<file path="config.mk">
export PLATFORM = ihp-sg13g2
export DESIGN_NAME = gray_counter
export DESIGN_NICKNAME = d
export VERILOG_FILES = /design/src/rtl/gray_counter.sv
export SDC_FILE = /design/constraint.sdc
export NUM_CORES = 1
export LEC_CHECK = 0
export ABC_AREA = 1
export ABC_CLOCK_PERIOD_IN_PS = 1150
export BUFFER_PORTS_ARGS = -buffer_cell sg13g2_buf_4
export CORE_AREA = 25 25 88 91
export CTS_CLUSTER_DIAMETER = 100
export DETAILED_ROUTE_END_ITERATION = 6
export DIE_AREA = 0 0 113 116
export REMOVE_ABC_BUFFERS = 1
export SETUP_SLACK_MARGIN = 0.15
export SYNTH_ARGS = -nofsm -noshare
export SYNTH_HDL_FRONTEND = slang
export SYNTH_SLANG_ARGS = --single-unit
</file>
<file path="constraint.sdc">
create_clock -name clk -period 1.15 [get_ports clk]
set_input_delay 0 -clock clk [delete_from_list [all_inputs] [get_ports clk]]
set_output_delay 0 -clock clk [all_outputs]
set_load 0.1 [all_outputs]
</file>
<file path="src/rtl/gray_counter.sv">
// gray_counter: registered WIDTH-bit up/down counter that presents its count in both
// binary and reflected-binary Gray code. The Gray register is loaded from the same
// next-state value as the binary register, so the two outputs always correspond.
// Priority per edge: rst > load > en > hold.
module gray_counter #(
    parameter int unsigned WIDTH       = 4,
    parameter int unsigned RESET_VALUE = 0
) (
    input  logic             clk,
    input  logic             rst,
    input  logic             en,
    input  logic             up_dn,
    input  logic             load,
    input  logic [WIDTH-1:0] load_bin,
    output logic [WIDTH-1:0] bin_out,
    output logic [WIDTH-1:0] gray_out,
    output logic             tc,
    output logic             wrap
);

    localparam logic [WIDTH-1:0] ResetBin  = RESET_VALUE[WIDTH-1:0];
    localparam logic [WIDTH-1:0] ResetGray = ResetBin ^ (ResetBin >> 1);
    localparam logic [WIDTH-1:0] AllOnes   = {WIDTH{1'b1}};

    logic [WIDTH-1:0] bin_q, bin_d;
    logic [WIDTH-1:0] gray_q, gray_d;
    logic             wrap_q, wrap_d;

    // Next-state: load beats count; wrap is only raised by a counting step that rolls over.
    always_comb begin
        bin_d  = bin_q;
        wrap_d = 1'b0;
        if (load) begin
            bin_d = load_bin;
        end else if (en) begin
            if (up_dn) begin
                bin_d  = bin_q + 1'b1;
                wrap_d = (bin_q == AllOnes);
            end else begin
                bin_d  = bin_q - 1'b1;
                wrap_d = (bin_q == '0);
            end
        end
        // Encode from the next binary value so gray_q lands on the same edge as bin_q.
        gray_d = bin_d ^ (bin_d >> 1);
    end

    // State registers with synchronous active-high reset.
    always_ff @(posedge clk) begin
        if (rst) begin
            bin_q  <= ResetBin;
            gray_q <= ResetGray;
            wrap_q <= 1'b0;
        end else begin
            bin_q  <= bin_d;
            gray_q <= gray_d;
            wrap_q <= wrap_d;
        end
    end

    // Terminal count looks at the live direction, not en, so it can gate a
    // downstream decision before the step is taken.
    always_comb begin
        tc = up_dn ? (bin_q == AllOnes) : (bin_q == '0);
    end

    assign bin_out  = bin_q;
    assign gray_out = gray_q;
    assign wrap     = wrap_q;

endmodule
</file>
<file path="ihp-sg13g2_excerpts/config.mk">
# From ihp-sg13g2/config.mk (excerpt)
# The design's config.mk overrides what is set with ?=.
export DONT_USE_CELLS += \
sg13g2_lgcp_1 \
sg13g2_sighold \
sg13g2_slgcp_1 \
sg13g2_dfrbp_2
export IO_PLACER_V ?= Metal2
export IO_PLACER_H ?= Metal3
export CORE_MARGIN ?= 17.5
export PLACE_DENSITY ?= 0.65
export MIN_ROUTING_LAYER    ?= Metal2
export MAX_ROUTING_LAYER    ?= Metal5
</file>
<file path="ihp-sg13g2_excerpts/tech.lef">
# From ihp-sg13g2/lef/sg13g2_tech.lef (excerpt)
LAYER Metal1
  TYPE ROUTING ;
  DIRECTION HORIZONTAL ;
  PITCH 0.42 ;
  WIDTH 0.16 ;
END Metal1
LAYER Metal2
  TYPE ROUTING ;
  DIRECTION VERTICAL ;
  PITCH 0.48 ;
  WIDTH 0.20 ;
END Metal2
LAYER Metal3
  TYPE ROUTING ;
  DIRECTION HORIZONTAL ;
  PITCH 0.42 ;
  WIDTH 0.20 ;
END Metal3
LAYER Metal4
  TYPE ROUTING ;
  DIRECTION VERTICAL ;
  PITCH 0.48 ;
  WIDTH 0.20 ;
END Metal4
LAYER Metal5
  TYPE ROUTING ;
  DIRECTION HORIZONTAL ;
  PITCH 0.42 ;
  WIDTH 0.20 ;
END Metal5
# From ihp-sg13g2/lef/sg13g2_stdcell.lef (excerpt)
SITE CoreSite
  CLASS CORE ;
  SIZE 0.48 BY 3.78 ;
END CoreSite
</file>
<file path="ihp-sg13g2_excerpts/setRC.tcl">
# From ihp-sg13g2/setRC.tcl (excerpt)
# kohm/um and pF/um, for estimates until the routed wires are extracted.
set_layer_rc -layer Metal2 -resistance 2.53519E-03 -capacitance 1.69121E-04
set_layer_rc -layer Metal3 -resistance 1.54329E-03 -capacitance 1.82832E-04
set_layer_rc -layer Metal4 -resistance 6.31424E-04 -capacitance 1.66454E-04
set_layer_rc -layer Metal5 -resistance 6.84051E-04 -capacitance 8.57431E-05
set_wire_rc -signal -resistance 2.07259E-03 -capacitance 1.73072E-04
set_wire_rc -clock -resistance 2.48603E-03 -capacitance 1.44812E-04
</file>
<file path="ihp-sg13g2_excerpts/cells.lib">
/* An excerpt, not the whole library; the values are those that the flow read. It holds, for a
   selection of cell families, the type with the most instances after synthesis. Some cells of the
   worst setup path after layout are included. Delay tables are given for some arcs of that path.
   Where several tables fit an arc's edges, the slowest sets its delay; tables that set no delay on
   this path are left out. The other tables are samples, cut to their first index points. Everything
   else is left out. */
/* ihp-sg13g2/lib/sg13g2_stdcell_typ_1p20V_25C.lib */
library (sg13g2_stdcell_typ_1p20V_25C) {
  delay_model : table_lookup;
  capacitive_load_unit (1,pf);
  leakage_power_unit : "1pW";
  time_unit : "1ns";
  voltage_unit : "1V";
  input_threshold_pct_fall : 50;
  input_threshold_pct_rise : 50;
  nom_temperature : 25;
  nom_voltage : 1.2;
  output_threshold_pct_fall : 50;
  output_threshold_pct_rise : 50;
  slew_lower_threshold_pct_fall : 20;
  slew_lower_threshold_pct_rise : 20;
  slew_upper_threshold_pct_fall : 80;
  slew_upper_threshold_pct_rise : 80;
  operating_conditions (sg13g2_stdcell_typ_1p20V_25C) {
    process : 1;
    temperature : 25;
    voltage : 1.2;
  }
  power_lut_template (POWER_7x7ds1) {
    variable_1 : input_transition_time;
    variable_2 : total_output_net_capacitance;
  }
  lu_table_template (TIMING_DELAY_7x7ds1) {
    variable_1 : input_net_transition;
    variable_2 : total_output_net_capacitance;
  }
  power_lut_template (passive_POWER_7x1ds1) {
    variable_1 : input_transition_time;
  }
  cell (sg13g2_dfrbpq_1) {
    area : 48.9888;
    cell_leakage_power : 510.516;
    pin (Q) {
      direction : "output";
      function : "IQ";
    }
    pin (CLK) {
      direction : "input";
      capacitance : 0.00276968;
      internal_power () {
        rise_power (passive_POWER_7x1ds1) {
          index_1 ("0.0186, 0.0966, 0.174");
          values ( \
            "0.0110468, 0.0106605, 0.0106869" \
          );
        }
      }
    }
    pin (D) {
      direction : "input";
      capacitance : 0.00141962;
    }
    pin (RESET_B) {
      direction : "input";
      capacitance : 0.00508666;
    }
    ff (IQ,IQN) {
      clear : "RESET_B'";
      clocked_on : "CLK";
      next_state : "D";
    }
  }
  cell (sg13g2_inv_1) {
    area : 5.4432;
    cell_leakage_power : 63.0032;
    pin (Y) {
      direction : "output";
      function : "!(A)";
    }
    pin (A) {
      direction : "input";
      capacitance : 0.00286745;
    }
  }
  cell (sg13g2_nand2_1) {
    area : 7.2576;
    cell_leakage_power : 81.2456;
    pin (Y) {
      direction : "output";
      function : "!(A*B)";
      internal_power () {
        related_pin : "B";
        rise_power (POWER_7x7ds1) {
          index_1 ("0.0186, 0.0966");
          index_2 ("0.001, 0.0234");
          values ( \
            "0.00191815, 0.00206323", \
            "0.00176814, 0.00192937" \
          );
        }
      }
    }
    pin (A) {
      direction : "input";
      capacitance : 0.00288593;
    }
    pin (B) {
      direction : "input";
      capacitance : 0.00297812;
    }
  }
  cell (sg13g2_nor2_1) {
    area : 7.2576;
    cell_leakage_power : 82.9235;
    pin (Y) {
      direction : "output";
      function : "!(A+B)";
    }
    pin (A) {
      direction : "input";
      capacitance : 0.00304068;
    }
    pin (B) {
      direction : "input";
      capacitance : 0.00291906;
    }
  }
  cell (sg13g2_nor2b_2) {
    area : 12.7008;
    pin (Y) {
      direction : "output";
      function : "!(A+!B_N)";
      timing () {
        related_pin : "B_N";
        timing_sense : positive_unate;
        timing_type : combinational;
        cell_fall (TIMING_DELAY_7x7ds1) {
          index_1 ("0.0186, 0.0966, 0.174, 0.3294, 0.6408, 1.263, 2.5074");
          index_2 ("0.001, 0.0468, 0.078, 0.1296, 0.216, 0.36, 0.6");
          values ( \
            "0.0700496, 0.129777, 0.165906, 0.225027, 0.323606, 0.48757, 0.760409", \
            "0.10684, 0.167617, 0.203814, 0.262942, 0.361491, 0.525297, 0.798196", \
            "0.131482, 0.193655, 0.229943, 0.288948, 0.387458, 0.551188, 0.823979", \
            "0.167015, 0.232196, 0.268586, 0.327501, 0.425947, 0.58955, 0.86224", \
            "0.215332, 0.287361, 0.323522, 0.382323, 0.480558, 0.643812, 0.916196", \
            "0.274089, 0.357559, 0.395418, 0.454866, 0.552959, 0.715062, 0.986886", \
            "0.34411, 0.448151, 0.490401, 0.55192, 0.649445, 0.813403, 1.08365" \
          );
        }
      }
    }
    pin (A) {
      direction : "input";
      capacitance : 0.00567165;
    }
    pin (B_N) {
      direction : "input";
      capacitance : 0.00268047;
    }
  }
  cell (sg13g2_o21ai_1) {
    area : 9.072;
    pin (Y) {
      direction : "output";
      function : "!((A1+A2)*B1)";
      timing () {
        related_pin : "A1";
        timing_sense : negative_unate;
        timing_type : combinational;
        cell_rise (TIMING_DELAY_7x7ds1) {
          index_1 ("0.0186, 0.0966, 0.174, 0.3294, 0.6408, 1.263, 2.5074");
          index_2 ("0.001, 0.0234, 0.039, 0.0648, 0.108, 0.18, 0.3");
          values ( \
            "0.0668415, 0.223627, 0.330984, 0.508018, 0.804765, 1.29807, 2.12143", \
            "0.0953483, 0.256032, 0.363672, 0.540956, 0.837477, 1.33134, 2.15476", \
            "0.113884, 0.283765, 0.391799, 0.569293, 0.86581, 1.36012, 2.18272", \
            "0.14018, 0.334521, 0.447091, 0.626565, 0.923634, 1.41808, 2.24234", \
            "0.177062, 0.419033, 0.545726, 0.737104, 1.04045, 1.5361, 2.35958", \
            "0.230108, 0.545586, 0.69841, 0.92049, 1.25197, 1.76604, 2.59242", \
            "0.311662, 0.729801, 0.929623, 1.20332, 1.59581, 2.17108, 3.04503" \
          );
        }
      }
    }
    pin (A1) {
      direction : "input";
      capacitance : 0.00337155;
    }
    pin (A2) {
      direction : "input";
      capacitance : 0.0033406;
    }
    pin (B1) {
      direction : "input";
      capacitance : 0.00320963;
    }
  }
  cell (sg13g2_xnor2_1) {
    area : 14.5152;
    pin (Y) {
      direction : "output";
      function : "!(A^B)";
      timing () {
        related_pin : "B";
        timing_sense : positive_unate;
        timing_type : combinational;
        when : "A";
        cell_fall (TIMING_DELAY_7x7ds1) {
          index_1 ("0.0186, 0.0966, 0.174, 0.3294, 0.6408, 1.263, 2.5074");
          index_2 ("0.001, 0.0234, 0.039, 0.0648, 0.108, 0.18, 0.3");
          values ( \
            "0.0719399, 0.16319, 0.226812, 0.332832, 0.510714, 0.807499, 1.30246", \
            "0.103958, 0.197621, 0.261463, 0.36738, 0.544958, 0.841922, 1.3369", \
            "0.124748, 0.219568, 0.283388, 0.389361, 0.566959, 0.863857, 1.35867", \
            "0.154555, 0.252014, 0.315671, 0.421833, 0.598694, 0.895938, 1.39053", \
            "0.19492, 0.296388, 0.360298, 0.466335, 0.643191, 0.939194, 1.43381", \
            "0.244924, 0.354675, 0.419307, 0.524735, 0.701758, 0.997893, 1.49123", \
            "0.304219, 0.432399, 0.497355, 0.60497, 0.782212, 1.07803, 1.5721" \
          );
        }
      }
    }
    pin (A) {
      direction : "input";
      capacitance : 0.00562179;
    }
    pin (B) {
      direction : "input";
      capacitance : 0.00508831;
    }
  }
}
</file>
# Word level (Yosys, flattened, before mapping)
# Cells that the tools add are included.
# classes
addsub	2
n_eq_ne	1
mux	4
bitwise_logic	2
reduce_logical	2
# op_table
operator	n
$mux W4	3
$add A4 B1 Y4 const B	1
$eq A4 B4 Y1 const B	1
$logic_not A4 Y1	1
$sub A4 B1 Y4 const B	1
$xor A4 B3 Y4	1
$reduce_or A3 Y1	1
$mux W1	1
$not A1 Y1	1
# totals
regBits	9
input_bits	9
output_inout_bits	10
elab_cells	14

# Depth between registers and ports, before layout
# logic_depth
word_depth	5
mapped_depth	12

# Worst setup path before layout
# Ideal clock, no wire load.
# synth_path
path_type	register to register
start	reg bin_q[1], in the netlist bin_out[1]
end	reg gray_q[0], in the netlist gray_out[0]
setup_ps	122
t_arrival_ps	1150
path_slack_ps	-122
path_stages_with_launch	9
path_buffers	0
cell_sequence	dfrbpq_1 -> inv_4 -> nand2_2 -> nor2b_1 -> xnor2_1 -> o21ai_1 -> o21ai_1 -> xor2_1 -> nor2_1
# synth_between
elab_chain_cells	5
# synth_rtl
item	line	source
start: declaration	25	logic [WIDTH-1:0] bin_q, bin_d;
start signal: assignment	51	bin_q <= ResetBin;
start signal: assignment	55	bin_q <= bin_d;
$sub A4 B1 Y4 or $add A4 B1 Y4 (tied branches)	40, 37	
$mux W4	36	if (up_dn) begin
$mux W4 (*)	35	end else if (en) begin
$mux W4 (*)	33	if (load) begin
$xor A4 B3 Y4 (*)	45	gray_d = bin_d ^ (bin_d >> 1);
end signal: assignment	52	gray_q <= ResetGray;
end signal: assignment	56	gray_q <= gray_d;
end: declaration	26	logic [WIDTH-1:0] gray_q, gray_d;
# Every way passes the cells marked *; elsewhere a longest branch is shown, timed or not.
# A chain may end at the register's enable or synchronous reset.

# Worst setup path after layout
# Ends and elaborated chain as after synthesis.

# Use of the excerpt's cells after synthesis
# synth_cells_by_type
cell_type	n	total_area_um2
nand2_1	12	87.1
nor2_1	11	79.8
inv_1	11	59.9
dfrbpq_1	8	391.9
xnor2_1	2	29.0
o21ai_1	2	18.1
other types (14)	27	264.9
total	73	930.8

# Worst setup path after layout, arc by arc
# Loads are pin plus wire capacitance. Wire resistance can move a delay away from a plain table lookup.
# layout_launch
path_type	register to register
launch_clk_at_ns	0.1490
# layout_path_arcs
cell_type	pins	edges	wire_delay_in_ns	in_slew_ns	fanout	load_cap_pF	arc_delay_ns
dfrbpq_2	CLK to Q	rise to fall	0.0000	0.0483	4	0.0247	0.2132
inv_4	A to Y	fall to rise	0.0003	0.0503	3	0.0166	0.0358
nand2_2	A to Y	rise to fall	0.0001	0.0290	2	0.0110	0.0531
nor2b_2	B_N to Y	fall to fall	0.0000	0.0449	1	0.0085	0.0923
xnor2_1	B to Y	fall to fall	0.0001	0.0310	1	0.0040	0.0894
o21ai_1	A1 to Y	fall to rise	0.0000	0.0481	1	0.0045	0.1023
o21ai_1	B1 to Y	rise to fall	0.0000	0.0879	3	0.0159	0.1232
xor2_1	B to X	fall to fall	0.0001	0.1104	1	0.0035	0.1229
nor2_1	B to Y	fall to rise	0.0000	0.0702	1	0.0023	0.0585
# layout_path_end
t_arrival_ns	1.0405
required_ns	1.1833
path_slack_ns	0.1428

==> qor.txt <==
Run status -> completed
Pwr per Cell Area -> 592 mW/mm^2
Sw frac -> 0.307
Aggregate global routing overflow -> 0
Share of cells above drive strength 1 -> 0.324
Largest net degree at the start of global routing -> 8
Req. time, crit path -> 1180 ps
Min-Delay Path Class -> in2reg
CP Cell Sequence -> inv_4 -> nand2_2 -> nor2b_2 -> xnor2_1 -> o21ai_1 -> o21ai_1 -> xor2_1 -> nor2_1
Critical Path Start Type -> flip-flop
Clock Sink Count -> 8
Area growth, synth to finish -> 40.5%
Xor/xnor share of the synthesized area -> 0.0468
Crit. End Element -> flip-flop
Antenna violations before repair -> 0
Port Buf Inserts -> 18
Initial core utilization -> 0.232
Hpwl dp -> 1.64 mm
Die ar. -> 0.0131 mm^2
Main combinational cell family by area after synthesis -> simple AND/OR/NAND/NOR gates
CP Class -> reg2reg
CTS Buf Count -> 3
Worst-Skew Late Latency -> 150 ps
RSZ-0062 raised after global routing -> true
Count of final hold-check violations -> 0
Maximum clock path buffer count -> 2
Slew HR -> 0.924
Post-Syn Instances -> 73
Hold Path Stages -> 2
# setup viols final -> 0
Clk pwr share -> 0.144
Std-Cell Rows -> 17
H-Tree Depth -> 1
Final GP Congestion -> 0.500
Worst Path Max Fanout -> 4
Final Skew -> 1.66 ps
First drt pass iteration count -> 4
Gr usage total -> 0.0218
Placement Setup Slack -> 144 ps
Complex-gate fraction of the synthesized area -> 0.119
Leak -> 175 nW
Worst setup margin -> 143 ps
Internal power -> 0.537 mW
VDD IR max -> 1850 uV
Tap Count -> 0
Reg2Reg Setup Slack -> 140 ps
Netlist Area Pre-Place -> 931 um^2
Cell repeated most along the worst path -> o21ai_1
Crit path DAT -> 1040 ps
Vias in the first global route -> 526
Fin nets -> 113
Synth Register Bits -> 8
Die height -> 116 um
Worst hold start -> load
Post-placement cell count -> 97
Drt wl/cell -> 19.2 um
Die width -> 113 um
1st-iter DRT viols -> 54
Reg2Reg Depth -> 8
DRC violations left -> 0
Clk pin slew, worst setup/hold paths -> 50 ps
Max-fanout violation count -> 0
RR Startpoint -> bin_out[1]$_SDFF_PP0_
Tmin final -> 1010 ps
CTS tree -> done
Routed Antenna Nets -> 0
Crit. Startpoint -> bin_out[1]$_SDFF_PP0_
Simple-gate portion of the synthesized area -> 0.314
Cell Count, Final, Fillers Out -> 102
Largest stage delay, worst path -> 210 ps
Yosys top cell by area -> dfrbpq_1
Core ar. -> 0.00401 mm^2
Fin. max-slew vios -> 0
Max Cap Viol -> 0
Tcrit/Tclk final -> 0.876
Slew @ Worst Pin -> 191 ps
CTS root buffer -> buf_2
Synth top area cells -> dfrbpq_1 (42%), nand2_1 (9.4%), nor2_1 (8.6%), a21oi_1 (6.8%), inv_1 (6.4%)
Routed wire length -> 1.96 mm
Io pins -> 19
Total power -> 0.774 mW
Worst path slowest cell -> dfrbpq_2
Synth top area share -> 0.421
Switching pwr -> 0.237 mW
First-pass GRT wire length -> 3.11 mm
Unique masters post-synth -> 20
Vias/cell -> 4.67
Synth warn -> 1
Via count -> 476
Ant diodes -> 0
Fmax -> 993 MHz
Mux contribution to synthesized area -> 0
Logic pwr share -> 0.317
Mapped Avg Cell Area -> 12.8 um^2
Sequential area share after synthesis -> 0.421
Sequential share of power -> 0.539
## per-layer routing
metal	routed length, um	global-route usage
Metal2	1050	0.0471
Metal3	894	0.0406
Metal4	10	0
Metal5	0	0
## Yosys cell counts (all sizes together)
master	instances
inv	13
nand3	5
nor3	1
nor4	1
nand2	13
a21oi	9
o21ai	2
nor2b	2
xnor2	2
dfrbpq	8
and2	1
nor2	13
xor2	1
tiehi	1
buf	1
## registers in the layout, indices dropped and copies added, names as in the netlist
register  count
gray_out      3
bin_out       4
wrap          1
## cells in the final DEF, fill, tap and decap left out, types with 2 or more instances in the layout
cell type / instances
a21oi_1: 7
a21oi_2: 2
buf_2: 3
buf_4: 17
dfrbpq_1: 5
dfrbpq_2: 3
inv_1: 11
nand2_1: 11
nand2_2: 2
nand3_1: 5
nor2_1: 11
nor2_2: 2
o21ai_1: 2
tiehi: 8
xnor2_1: 2
## kinds of logic (layout without fill, tap and decap cells)
family | Yosys count | count (layout)
AND/OR/NAND/NOR | 36 | 36
buffers and inverters | 14 | 36
XOR/XNOR | 3 | 3
other | 1 | 8
flip-flops | 8 | 8
AO/OA/AOI/OAI | 11 | 11
## power by group through the flow
stage,combinational (mW),sequential [mW],clock [mW]
6_report,0.245,0.417,0.112
4_1_cts,0.240,0.416,0.114
3_5_place_dp,0.238,0.420,0
3_3_place_gp,0.237,0.419,0
5_1_grt,0.264,0.419,0.127
2_1_floorplan,0.0788,0.508,0
## cell type report
cell class | count | area [um^2]
fill | 275 | 2700
multi-input combinational | 50 | 454
sequential | 8 | 397
timing repair buffer | 20 | 294
inverter | 13 | 78.0
tie | 8 | 58.1
clock buffer | 3 | 27.2
## worst paths after layout
path / to
worst max-delay path: gray_out[0]$_SDFF_PP0_
worst max register to register: gray_out[0]$_SDFF_PP0_
worst min-delay path: wrap$_SDFF_PP0_
worst min register to register: wrap$_SDFF_PP0_
## stage by stage
step,util,setup TNS (ps),hold WS [ps],area [um^2]
final,0.326,0,13.6,1310
after global routing,0.326,0,13.2,1310
after global placement,0.308,0,158,1240
after detailed placement,0.308,0,158,1240
after CTS,0.319,0,8.49,1280
after floorplan,-,-1040,52.7,974
## repair_timing
item	in CTS	in global routing
hold buffers	1	0
setup buffers	0	1
hold endpoints to repair	1	0
gates resized for setup	1	5
endpoints found under the setup margin	3	5
pin swaps	0	1
## worst max-delay path: cells and delay by family, from the launching register on
kind                   cells  cell delay [ps]
AO/OA/AOI/OAI              2              220
XOR/XNOR                   2              210
buffers and inverters      1               40
flip-flops                 1              210
AND/OR/NAND/NOR            3              200
(Power assumes the default switching activity.)
